[config.mk]
export PLATFORM = ihp-sg13g2
export DESIGN_NAME = oup_ulpi_rx_fifo
export DESIGN_NICKNAME = d
export VERILOG_FILES = /design/src/rtl/oup_ulpi_rx_fifo.sv
export SDC_FILE = /design/constraint.sdc
export NUM_CORES = 1
export LEC_CHECK = 0
export BUFFER_PORTS_ARGS = -buffer_cell sg13g2_buf_4
export CAP_MARGIN = 10
export CORE_ASPECT_RATIO = 0.7
export CORE_MARGIN = 20
export CORE_UTILIZATION = 45
export CTS_CLUSTER_SIZE = 6
export DETAILED_ROUTE_END_ITERATION = 7
export PLACE_DENSITY = 0.73
export SYNTH_ARGS = -nofsm -noshare
export SYNTH_HDL_FRONTEND = slang
export SYNTH_SLANG_ARGS = --single-unit
[constraint.sdc]
create_clock -name ulpi_clk_i -period 1.6 [get_ports ulpi_clk_i]
set_clock_uncertainty 0.05 [all_clocks]
set_input_delay 0.24 -clock ulpi_clk_i [delete_from_list [all_inputs] [get_ports ulpi_clk_i]]
set_output_delay 0.24 -clock ulpi_clk_i [all_outputs]
set_load 0.01 [all_outputs]
[src/rtl/oup_ulpi_rx_fifo.sv]
// Receive-byte FIFO between the ULPI sync-mode receive path and the packet layer.
// Optional occupancy/high-water outputs are enabled with `define OUP_RX_FIFO_LEVEL_EN.
module oup_ulpi_rx_fifo #(
    parameter int DEPTH        = 16,
    parameter int AFULL_MARGIN = 2
) (
    input  logic                     ulpi_clk_i,
    input  logic                     rst_ni,
    input  logic [7:0]               wr_data_i,
    input  logic                     wr_en_i,
    output logic                     full_o,
    output logic                     almost_full_o,
    output logic [7:0]               rd_data_o,
    output logic                     rd_valid_o,
    input  logic                     rd_ready_i,
    input  logic                     flush_i,
    output logic                     overflow_o,
    input  logic                     overflow_clr_i
`ifdef OUP_RX_FIFO_LEVEL_EN
    ,
    output logic [$clog2(DEPTH):0]   level_o,
    output logic [$clog2(DEPTH):0]   peak_level_o
`endif
);

    localparam int AW = $clog2(DEPTH);
    localparam int CW = AW + 1;

    logic [7:0]    r_mem [DEPTH];
    logic [AW-1:0] r_wr_ptr;
    logic [AW-1:0] r_rd_ptr;
    logic [CW-1:0] r_count;
    logic          r_overflow;

    logic          w_full;
    logic          w_valid;
    logic          w_wr_accept;
    logic          w_rd_accept;
    logic          w_overflow_set;
    logic [CW-1:0] w_count_nxt;

    assign w_full         = (r_count == CW'(DEPTH));
    assign w_valid        = (r_count != '0);
    assign w_wr_accept    = wr_en_i && !w_full;
    assign w_rd_accept    = w_valid && rd_ready_i;
    assign w_overflow_set = wr_en_i && w_full;

    // NOTE: every always_comb output gets a default first so no path can infer a latch.
    always_comb begin
        w_count_nxt = r_count;
        if (w_wr_accept && !w_rd_accept) begin
            w_count_nxt = r_count + CW'(1);
        end else if (w_rd_accept && !w_wr_accept) begin
            w_count_nxt = r_count - CW'(1);
        end
    end

    // NOTE: sequential state uses non-blocking assignments so all registers update together.
    always_ff @(posedge ulpi_clk_i or negedge rst_ni) begin
        if (!rst_ni) begin
            r_wr_ptr   <= '0;
            r_rd_ptr   <= '0;
            r_count    <= '0;
            r_overflow <= 1'b0;
        end else if (flush_i) begin
            r_wr_ptr   <= '0;
            r_rd_ptr   <= '0;
            r_count    <= '0;
            r_overflow <= 1'b0;
        end else begin
            if (w_wr_accept) r_wr_ptr <= r_wr_ptr + AW'(1);
            if (w_rd_accept) r_rd_ptr <= r_rd_ptr + AW'(1);
            r_count <= w_count_nxt;
            // A new overflow wins over a same-cycle clear so no event is lost.
            if (w_overflow_set) begin
                r_overflow <= 1'b1;
            end else if (overflow_clr_i) begin
                r_overflow <= 1'b0;
            end
        end
    end

    // NOTE: the storage array has no reset; its contents are only observed behind rd_valid_o.
    always_ff @(posedge ulpi_clk_i) begin
        if (w_wr_accept && !flush_i) begin
            r_mem[r_wr_ptr] <= wr_data_i;
        end
    end

    assign rd_data_o     = r_mem[r_rd_ptr];
    assign rd_valid_o    = w_valid;
    assign full_o        = w_full;
    assign almost_full_o = (r_count >= CW'(DEPTH - AFULL_MARGIN));
    assign overflow_o    = r_overflow;

`ifdef OUP_RX_FIFO_LEVEL_EN
    logic [CW-1:0] r_peak;

    always_ff @(posedge ulpi_clk_i or negedge rst_ni) begin
        if (!rst_ni) begin
            r_peak <= '0;
        end else if (flush_i) begin
            r_peak <= '0;
        end else if (w_count_nxt > r_peak) begin
            r_peak <= w_count_nxt;
        end
    end

    assign level_o      = r_count;
    assign peak_level_o = r_peak;
`endif

endmodule
After elaboration in Yosys (flattened, before gate mapping)
Memory sizes are Yosys's and may differ from the RTL's.
Cells that the tools add are included.
- bits in registers: 14
- memory bits (writable): 128
- output and inout bits: 12
- word-level logic and storage cells: 38
- memories: 1
- add/sub/neg operators: 4
- magnitude comparators: 1
- equality and inequality tests: 1
- muxes and demuxes: 12
- reductions and logical operators: 15
- memory list (memory ; words ; width ; rd ports ; clocked after Yosys merged registers in ; wr ports ; line ; RTL):
    r_mem ; 16 ; 8 ; 1 ; 0 ; 1 ; 29 ; logic [7:0] r_mem [DEPTH];
- operators with widths (cell ; count):
    4-bit 2-to-1 mux ; 4
    5-bit 2-to-1 mux ; 3
    4-bit by 1-bit adder with 4-bit output, second input constant ; 2
    1-bit logical AND ; 6
    3-bit nonzero test ; 2
    5-bit by 1-bit adder with 5-bit output, second input constant ; 1
    5-bit equality test, second input constant ; 1
    5-bit by 4-bit greater-or-equal comparator with 1-bit output, second input constant ; 1
    1-bit 2-to-1 mux ; 5
    5-bit nonzero test ; 1
    5-bit by 1-bit subtractor with 5-bit output, second input constant ; 1
    1-bit zero test ; 4
    2-bit nonzero test ; 2

Logic depth before layout (Yosys ltp)
Gate-level depths: netlist (run 1).
- depth after elaboration: 8
- mapped depth: 8
- gate-level depth less buffers: 5

Worst setup path after synthesis (run 1)
Ideal clock, no wire load.
- path kind: register -> output
- from: reg r_rd_ptr[0]
- to: out rd_data_o[1]
- arrival time: 1.065 ns
- data required time: 1.310 ns
- path slack: 0.245 ns
- cell stages (with the launch flop): 7
- buffers on the path: 2
- cell sequence: dfrbpq_1 -> buf_2 -> buf_2 -> mux4_1 -> mux2_1 -> nand2_1 -> o21ai_1
- longest elaborated chain between the ends: 1
- ends and longest elaborated chain (element ; line ; RTL):
    start: declaration ; 31 ; logic [AW-1:0] r_rd_ptr;
    start signal: assignment ; 72 ; if (w_rd_accept) r_rd_ptr <= r_rd_ptr + AW'(1);
    memory read 16 x 8 bit ; -- ;
    end: declaration ; 13 ; output logic [7:0] rd_data_o,
Every way passes these cells.

Worst setup path in the final report (run 1)
Ends and elaborated chain as after synthesis.

==> impl_metrics.ini, run 1 <==
[status]
status = complete, but fails checks
violations = fanout limit, setup timing

[pwr]
peakVddDrop_mv = 15.4
p_leak_nw = 846
switching_share_pct = 17.0
seqPwrFrac_pct = 49.6
power.internal_mw = 8.89
power_frac_clock_pct = 39.9
combPwrFrac_pct = 10.6
p_per_area_nw_per_um2 = 693
p_switching_mw = 1.82

[global_route]
first_global_vias = 4670
grtUsageTotal_pct = 7.19
grt_max_degree = 17
overflow = 0
grt_pass1_wl_mm = 34.0
antenna_found_initial = 0

[final_layout]
design_area_um2 = 15400
final_cell_count_no_fill = 702
final_cell_mix = 139 x dfrbpq_1, 132 x mux2_1, 128 x tiehi
area_growth_pct = 24.7
fin_nets = 704
nFillCells = 1277
drive_gt1_share_pct = 16.5
antenna_cells = 0
final_common_cell = dfrbpq_1

[drt]
final_antenna_net_count = 0
viasPerCell = 6.00
firstDrtPassIters = 4
dr_wl_metal4_um = 323
drt_iter0_markers = 200
drt-total-wl_mm = 22.5
wl_per_cell_um = 32.0
drc = 0
wl_metal3_mm = 11.1
vias = 4212
metal2_length_mm = 11.0

[logic_synthesis]
synth_top_area_share_pct = 56.2
ys_types = 28
ys_ff_latch = 142
synth_flop_cell = dfrbpq_1
synthesis.area_um2 = 12400
avgSynthCellArea_um2 = 25.9
yosysWarningCount = 1
yosysTopAreaCell = dfrbpq_1
synth_seq_area_share_pct = 56.2
synthTopCellsByArea = dfrbpq_1 56%, mux2_1 20%, mux4_1 11%
syn_inst = 479

[die]
core_um2 = 26900
taps = 0
die_h_um = 179
die_x_um = 238
pin_count = 26
initial_core_util_pct = 46.0
dieArea_um2 = 42600
rows = 36

[placement]
port_buffers = 25
dp_slack_ns = -0.0131
dp_hpwl_mm = 16.2
dp_cells = 635
placement.cell_area_um2 = 13700
gp_congestion = 0.492

[cts]
clock-root-buffer = buf_8
clk_pin_slew_worst_paths_ns = 0.02
htree_levels = 5
cts_sinks = 142
cts_tree = done
cts_hold_buf = 0
cts.path.max_buffers = 3
cts_buffers = 49
insertion_delay_ns = 0.37

[setup_path]
crit_path_end_kind = primary output
path_buf_inv = 2
timing.reg2reg.worst_path_depth = 6
worstReg2RegEnd = r_mem[8][1]$_DFFE_PP_
cp_slowest_cell = mux4_1
cp_cell_sequence = buf_8 -> mux4_1 -> nor2b_2 -> a21oi_2 -> o21ai_1 -> buf_4
cp_top_family = buffers and inverters
cp_slowest_stage_delay_ns = 0.24
path_class = flip-flop to primary output
path_max_fanout = 8
worst_setup_path_start_kind = flip-flop
required_ns = 1.31
cp_data_arrival_time_ns = 1.36
r2r_start = r_count[0]$_DFFE_PN0P_
rrSetupSlack_ns = 0.10

[timing]
hold_violations = 0
drv_fanout = 1
tightestPinTransition_ns = 0.417
final.setup.worst_slack_ns = -0.0477
max_slew_margin_pct = 83.4
post-route-min-period_ns = 1.65
rsz0062_at_grt = yes
setup_viol = 8
finalSetupTns_ns = -0.235
post-route-period-util_pct = 103
fmax_mhz = 607
slew_violations = 0
hold_slack_ns = 0.0241

[run]
max_cap_violations = 0

[hold_path]
min_path_type = input port to flip-flop
hp-start = wr_en_i
min_path_cells = 3
min_to = overflow_o$_DFFE_PN0P_
## how the worst max path moves through the flow
stage / start / end / cells past startpoint
6_report: r_rd_ptr[0]$_DFFE_PN0P_ / rd_data_o[1] / 6
3_5_place_dp: r_count[0]$_DFFE_PN0P_ / r_mem[12][1]$_DFFE_PP_ / 5
3_3_place_gp: r_count[0]$_DFFE_PN0P_ / r_mem[12][5]$_DFFE_PP_ / 5
2_1_floorplan: r_rd_ptr[0]$_DFFE_PN0P_ / rd_data_o[1] / 6
5_1_grt: r_rd_ptr[0]$_DFFE_PN0P_ / rd_data_o[2] / 7
4_1_cts: r_rd_ptr[0]$_DFFE_PN0P_ / rd_data_o[1] / 6
## cell families (layout without fill, tap and decap cells)
logic type      after synthesis  in the layout  share of synthesized area, %
other cells                   1            128                        0.0586
mux                         169            169                          30.4
simple gates                 76             76                          5.38
buf+inv                      58            154                          4.99
xor+xnor                      9              9                          1.05
compound gates               24             24                          1.96
flops                       142            142                          56.2
## stage by stage
step,util (%),total power [mW]
after floorplan,-,6.06
after global placement,50.8,6.35
after detailed placement,50.8,6.39
after CTS,57.3,10.7
after global routing,57.4,11.0
final,57.4,10.7
## registers in the layout, indices dropped and copies added, names as in the netlist
register    cells
r_rd_ptr        4
overflow_o      1
r_count         5
r_wr_ptr        4
r_mem         128
## cell type report
class	instances	area, um^2	area share, %
flip-flops and latches	142	6960	45.1
tie cells	128	929	6.01
repair buffers	86	1100	7.14
clock buffers	49	1500	9.74
clock inverters	14	76.2	0.493
inverters	5	27.2	0.176
multi-input cells	278	4850	31.4
## what timing repair did
item,in CTS,in global routing
gates resized for setup,16,6
setup endpoints to repair,16,32
setup buffers,4,0
pin swaps,4,2
gates cloned,0,0
## Yosys cell counts (9+ instances only)
cell	count
nor2_1	20
mux2_1	134
buf_1	25
nand3_1	10
mux4_1	35
a21oi_1	9
dfrbpq_1	142
buf_2	11
nand2_1	12
buf_4	10
nor2b_1	12
## routing by layer
layer   vias to the layer above  GRT usage, %  part of all wire, %
Metal4                        0        0.0423                  1.4
Metal1                     2180             -                    -
Metal2                     1971          16.2                   49
Metal5                        -             0                    0
Metal3                       61          12.9                   49
## worst min-delay path, delay by kind of cell
| family | cells | cell delay [ns] |
|---|---|---|
| AOI/OAI and AO/OA | 1 | 0.06 |
| buffers and inverters | 1 | 0.07 |
| and+or+nand+nor | 1 | 0.04 |
## power by group through the flow
stage / Sequential [mW] / Clock [mW] / Combinational, mW
after global placement: 5.32 / 0 / 1.03
after detailed placement: 5.34 / 0 / 1.05
after global routing: 5.32 / 4.46 / 1.20
after floorplan: 5.27 / 0 / 0.794
final: 5.31 / 4.27 / 1.13
after CTS: 5.30 / 4.28 / 1.12
Note: power is estimated with default switching activity, not from simulation.
==> run 2, diff against run 1 <==
--- a/config.mk
+++ b/config.mk
@@ -12,6 +12,7 @@
 export CORE_UTILIZATION = 45
 export CTS_CLUSTER_SIZE = 6
 export DETAILED_ROUTE_END_ITERATION = 7
+export MAX_ROUTING_LAYER = Metal4
 export PLACE_DENSITY = 0.73
 export SYNTH_ARGS = -nofsm -noshare
 export SYNTH_HDL_FRONTEND = slang
==> impl_metrics.ini, run 2 (synthesis gave the netlist of run 1 again) <==
[placement]
port_buffers = 25
dp_cells = 635
gp_congestion = 0.610
dp_slack_ns = -0.0131
dp_hpwl_mm = 16.2
placement.cell_area_um2 = 13700

[setup_path]
path_class = flip-flop to primary output
path_max_fanout = 8
worstReg2RegEnd = r_mem[8][1]$_DFFE_PP_
cp_data_arrival_time_ns = 1.35
r2r_start = r_count[0]$_DFFE_PN0P_
worst_setup_path_start_kind = flip-flop
rrSetupSlack_ns = 0.09
required_ns = 1.31
timing.reg2reg.worst_path_depth = 6
crit_path_end_kind = primary output

[status]
violations = fanout limit, setup timing
status = complete, but fails checks

[die]
taps = 0
dieArea_um2 = 42600
pin_count = 26
core_um2 = 26900
die_x_um = 238
rows = 36
die_h_um = 179
initial_core_util_pct = 46.0

[final_layout]
final_cell_count_no_fill = 702
largestRegisters = r_mem: 128 flops, r_count: 5 flops
final_common_cell = dfrbpq_1
top_register = r_mem
largest_reg_flops = 128
fin_nets = 704
antenna_cells = 0
area_growth_pct = 24.7
design_area_um2 = 15400
final_cell_mix = 139 x dfrbpq_1, 132 x mux2_1, 128 x tiehi
drive_gt1_share_pct = 16.5

[timing]
fmax_mhz = 609
hold_violations = 0
post-route-period-util_pct = 103
drv_fanout = 1
setup_viol = 8
tightestPinTransition_ns = 0.399
max_slew_margin_pct = 84.1
post-route-min-period_ns = 1.64
final.setup.worst_slack_ns = -0.0418
rsz0062_at_grt = yes
slew_violations = 0

[global_route]
grt_util_metal3_pct = 12.9
overflow = 0
metal2_usage_pct = 16.2
grt_pass1_wl_mm = 34.1
globalRoutemetal4Util_pct = 0.0423
grt_max_degree = 17
grt_busiest_layer = Metal2
first_global_vias = 4679
grtUsageTotal_pct = 10.0
antenna_found_initial = 0

[hold_path]
hp-start = wr_en_i
min_to = overflow_o$_DFFE_PN0P_
min_path_cells = 3
min_path_type = input port to flip-flop

[pwr]
peakVddDrop_mv = 15.3
p_leak_nw = 846
p_per_area_nw_per_um2 = 693
p_total_mw = 10.7

[drt]
wl_per_cell_um = 32.0
drt-total-wl_mm = 22.5
final_antenna_net_count = 0
firstDrtPassIters = 4
vias = 4171
viasPerCell = 5.94
drt_iter0_markers = 215
drc = 0

[cts]
cts_tree = done
cts_hold_buf = 0
clk_pin_slew_worst_paths_ns = 0.02
cts_buffers = 49
cts_sinks = 142
clock-root-buffer = buf_8
cts.path.max_buffers = 3
insertion_delay_ns = 0.37
htree_levels = 5

[run]
max_cap_violations = 0
[run 2: cell counts in the layout (fill, tap and decap cells not counted)]
No cell type changed its count.
[run 2: area by class of cell]
cell class	count	area, um^2
repair buffers	86	1100
multi-input cells	278	4850
flip-flops and latches	142	6960
clock inverters	14	76.2
fillers	1277	11500
tie cells	128	929
clock buffers	49	1500
inverters	5	27.2
[run 2: critical path: stages (launching register included)]
cell,delay [ns]
dfrbpq_2,0.20
buf_8,0.11
mux4_1,0.25
nor2b_2,0.13
a21oi_2,0.04
o21ai_1,0.12
buf_4,0.13
[run 2: worst max path at each step]
stage | startpoint | end | slack (ns)
global placement | r_count[0]$_DFFE_PN0P_ | r_mem[12][5]$_DFFE_PP_ | 0.07
floorplan | r_rd_ptr[0]$_DFFE_PN0P_ | rd_data_o[1] | 0.24
global route | r_rd_ptr[0]$_DFFE_PN0P_ | rd_data_o[2] | -0.14
CTS | r_rd_ptr[0]$_DFFE_PN0P_ | rd_data_o[1] | -0.09
detailed placement | r_count[0]$_DFFE_PN0P_ | r_mem[12][1]$_DFFE_PP_ | -0.01
finish | r_rd_ptr[0]$_DFFE_PN0P_ | rd_data_o[1] | -0.04
[run 2: what timing repair did]
| item | in CTS | in global routing |
|---|---|---|
| endpoints found under the hold margin | 0 | 0 |
| setup buffers | 4 | 0 |
| pin swaps | 4 | 2 |
| setup endpoints to repair | 16 | 32 |
| resized for setup | 16 | 6 |
[run 2: stage by stage]
| step | hold slack (ns) | TNS (ns) | util [%] |
|---|---|---|---|
| 2_1_floorplan | 0.249 | 0 | - |
| 3_3_place_gp | 0.258 | 0 | 50.8 |
| 3_5_place_dp | 0.259 | -0.0592 | 50.8 |
| 4_1_cts | 0.00943 | -0.568 | 57.3 |
| 5_1_grt | 0.0111 | -0.933 | 57.4 |
| 6_report | 0.0238 | -0.258 | 57.4 |
[run 2: power by group]
group          switching, mW  total (mW)  internal [mW]
combinational          0.411        1.13          0.723
clock                   1.28        4.26           2.99
sequential             0.129        5.31           5.18
[run 2: per-layer routing]
metal	up-vias	routed length, um
Metal4	0	236
Metal1	2177	-
Metal2	1932	11200
Metal5	-	0
Metal3	62	11100
==> run 3, diff against run 2 <==
--- a/config.mk
+++ b/config.mk
@@ -9,11 +9,11 @@
 export CAP_MARGIN = 10
 export CORE_ASPECT_RATIO = 0.7
 export CORE_MARGIN = 20
-export CORE_UTILIZATION = 45
+export CORE_UTILIZATION = 40
 export CTS_CLUSTER_SIZE = 6
 export DETAILED_ROUTE_END_ITERATION = 7
 export MAX_ROUTING_LAYER = Metal4
-export PLACE_DENSITY = 0.73
+export PLACE_DENSITY = 0.67
 export SYNTH_ARGS = -nofsm -noshare
 export SYNTH_HDL_FRONTEND = slang
 export SYNTH_SLANG_ARGS = --single-unit
==> impl_metrics.ini, run 3 (synthesis gave the netlist of run 1 again) <==
[drt]
dr_wl_metal4_um = 136
final_antenna_net_count = 0
metal2_length_mm = 11.4
wl_metal3_mm = 10.6
wl_per_cell_um = 31.0
drt-total-wl_mm = 22.1
viasPerCell = 5.74
firstDrtPassIters = 4
drt_iter0_markers = 149
drc = 0
vias = 4095

[final_layout]
fin_nets = 715
final_common_cell = dfrbpq_1
area_growth_pct = 25.7
largest_reg_flops = 128
drive_gt1_share_pct = 16.3
top_register = r_mem
antenna_cells = 0
final_cell_mix = 140 x dfrbpq_1, 134 x mux2_1, 128 x tiehi
utilization_pct = 51.7
largestRegisters = r_mem: 128 flops, r_count: 5 flops

[global_route]
grt_max_degree = 17
grtUsageTotal_pct = 8.76
overflow = 0
grt_pass1_wl_mm = 33.8
first_global_vias = 4685
antenna_found_initial = 0

[timing]
final.setup.worst_slack_ns = -0.0961
setup_viol = 8
tightestPinTransition_ns = 0.271
post-route-period-util_pct = 106
post-route-min-period_ns = 1.70
fmax_mhz = 590
hold_violations = 0
rsz0062_at_grt = yes
max_slew_margin_pct = 89.2
drv_fanout = 1
slew_violations = 0
hold_slack_ns = 0.0275

[setup_path]
path_max_fanout = 4
crit_path_end_kind = primary output
path_class = flip-flop to primary output
worstReg2RegEnd = r_mem[6][3]$_DFFE_PP_
cp_data_arrival_time_ns = 1.41
required_ns = 1.31
rrSetupSlack_ns = 0.12
r2r_start = r_count[0]$_DFFE_PN0P_
worst_setup_path_start_kind = flip-flop
timing.reg2reg.worst_path_depth = 6

[cts]
cts_buffers = 49
htree_levels = 5
cts.path.max_buffers = 3
clock-root-buffer = buf_8
clk_pin_slew_worst_paths_ns = 0.03
cts_tree = done
insertion_delay_ns = 0.36
cts_sinks = 142

[die]
die_h_um = 187
core_um2 = 30100
taps = 0
rows = 38
die_x_um = 250
initial_core_util_pct = 41.1
pin_count = 26
dieArea_um2 = 46900

[run]
max_cap_violations = 0

[status]
status = complete, but fails checks
violations = fanout limit, setup timing

[placement]
dp_hpwl_mm = 15.8
port_buffers = 25
gp_congestion = 0.592

[pwr]
p_leak_nw = 1030
p_per_area_nw_per_um2 = 688
peakVddDrop_mv = 7.38

[hold_path]
min_path_type = input port to asynchronous set/reset pin
run 3: how the worst max path moves through the flow:
stage | start | end | depth (start not counted)
2_1_floorplan | r_rd_ptr[0]$_DFFE_PN0P_ | rd_data_o[1] | 6
3_3_place_gp | r_rd_ptr[0]$_DFFE_PN0P_ | rd_data_o[2] | 6
3_5_place_dp | r_rd_ptr[0]$_DFFE_PN0P_ | rd_data_o[7] | 7
4_1_cts | r_rd_ptr[0]$_DFFE_PN0P_ | rd_data_o[7] | 7
5_1_grt | r_rd_ptr[0]$_DFFE_PN0P_ | rd_data_o[7] | 7
6_report | r_rd_ptr[0]$_DFFE_PN0P_ | rd_data_o[7] | 7
run 3: repair_timing:
item / CTS / global route
pin swaps: 1 / 1
resized for setup: 19 / 15
setup endpoints to repair: 8 / 9
hold buffers: 1 / 2
setup buffers: 6 / 3
hold endpoints to repair: 4 / 3
run 3: cell type report:
class | instances | area, um^2
clock inverter | 14 | 76.2
multi-input combinational | 278 | 4840
tie | 128 | 929
inverter | 5 | 27.2
clock buffer | 49 | 1500
sequential | 142 | 6960
timing repair buffer | 97 | 1230
fill | 1572 | 14600
run 3: layer usage:
metal | vias to the layer above | GRT usage, % | share of wire, %
Metal5 | - | - | 0
Metal4 | 0 | 0 | 0.61
Metal3 | 33 | 11.3 | 48
Metal2 | 1858 | 14.4 | 52
Metal1 | 2204 | - | -
run 3: worst max-delay path, stage by stage, from the launching register on:
cell	delay [ns]
dfrbpq_2	0.22
buf_16	0.10
buf_16	0.07
mux4_1	0.19
nor2b_2	0.13
a21oi_2	0.05
o21ai_1	0.14
buf_4	0.14
run 3: through the flow:
step	setup slack, ns	instance area (um^2)	total power [mW]	setup TNS (ns)	std cells
after floorplan	0.245	13300	6.06	0	606
after global placement	0.154	13600	6.32	0	639
after detailed placement	0.134	13600	6.35	0	639
after CTS	-0.169	15500	10.7	-0.719	709
after global routing	-0.184	15600	11.0	-1.04	713
final	-0.0961	15600	10.7	-0.400	713
run 3: power breakdown:
part,internal (mW),switching [mW]
sequential,5.17,0.118
combinational,0.747,0.394
clock,2.99,1.29
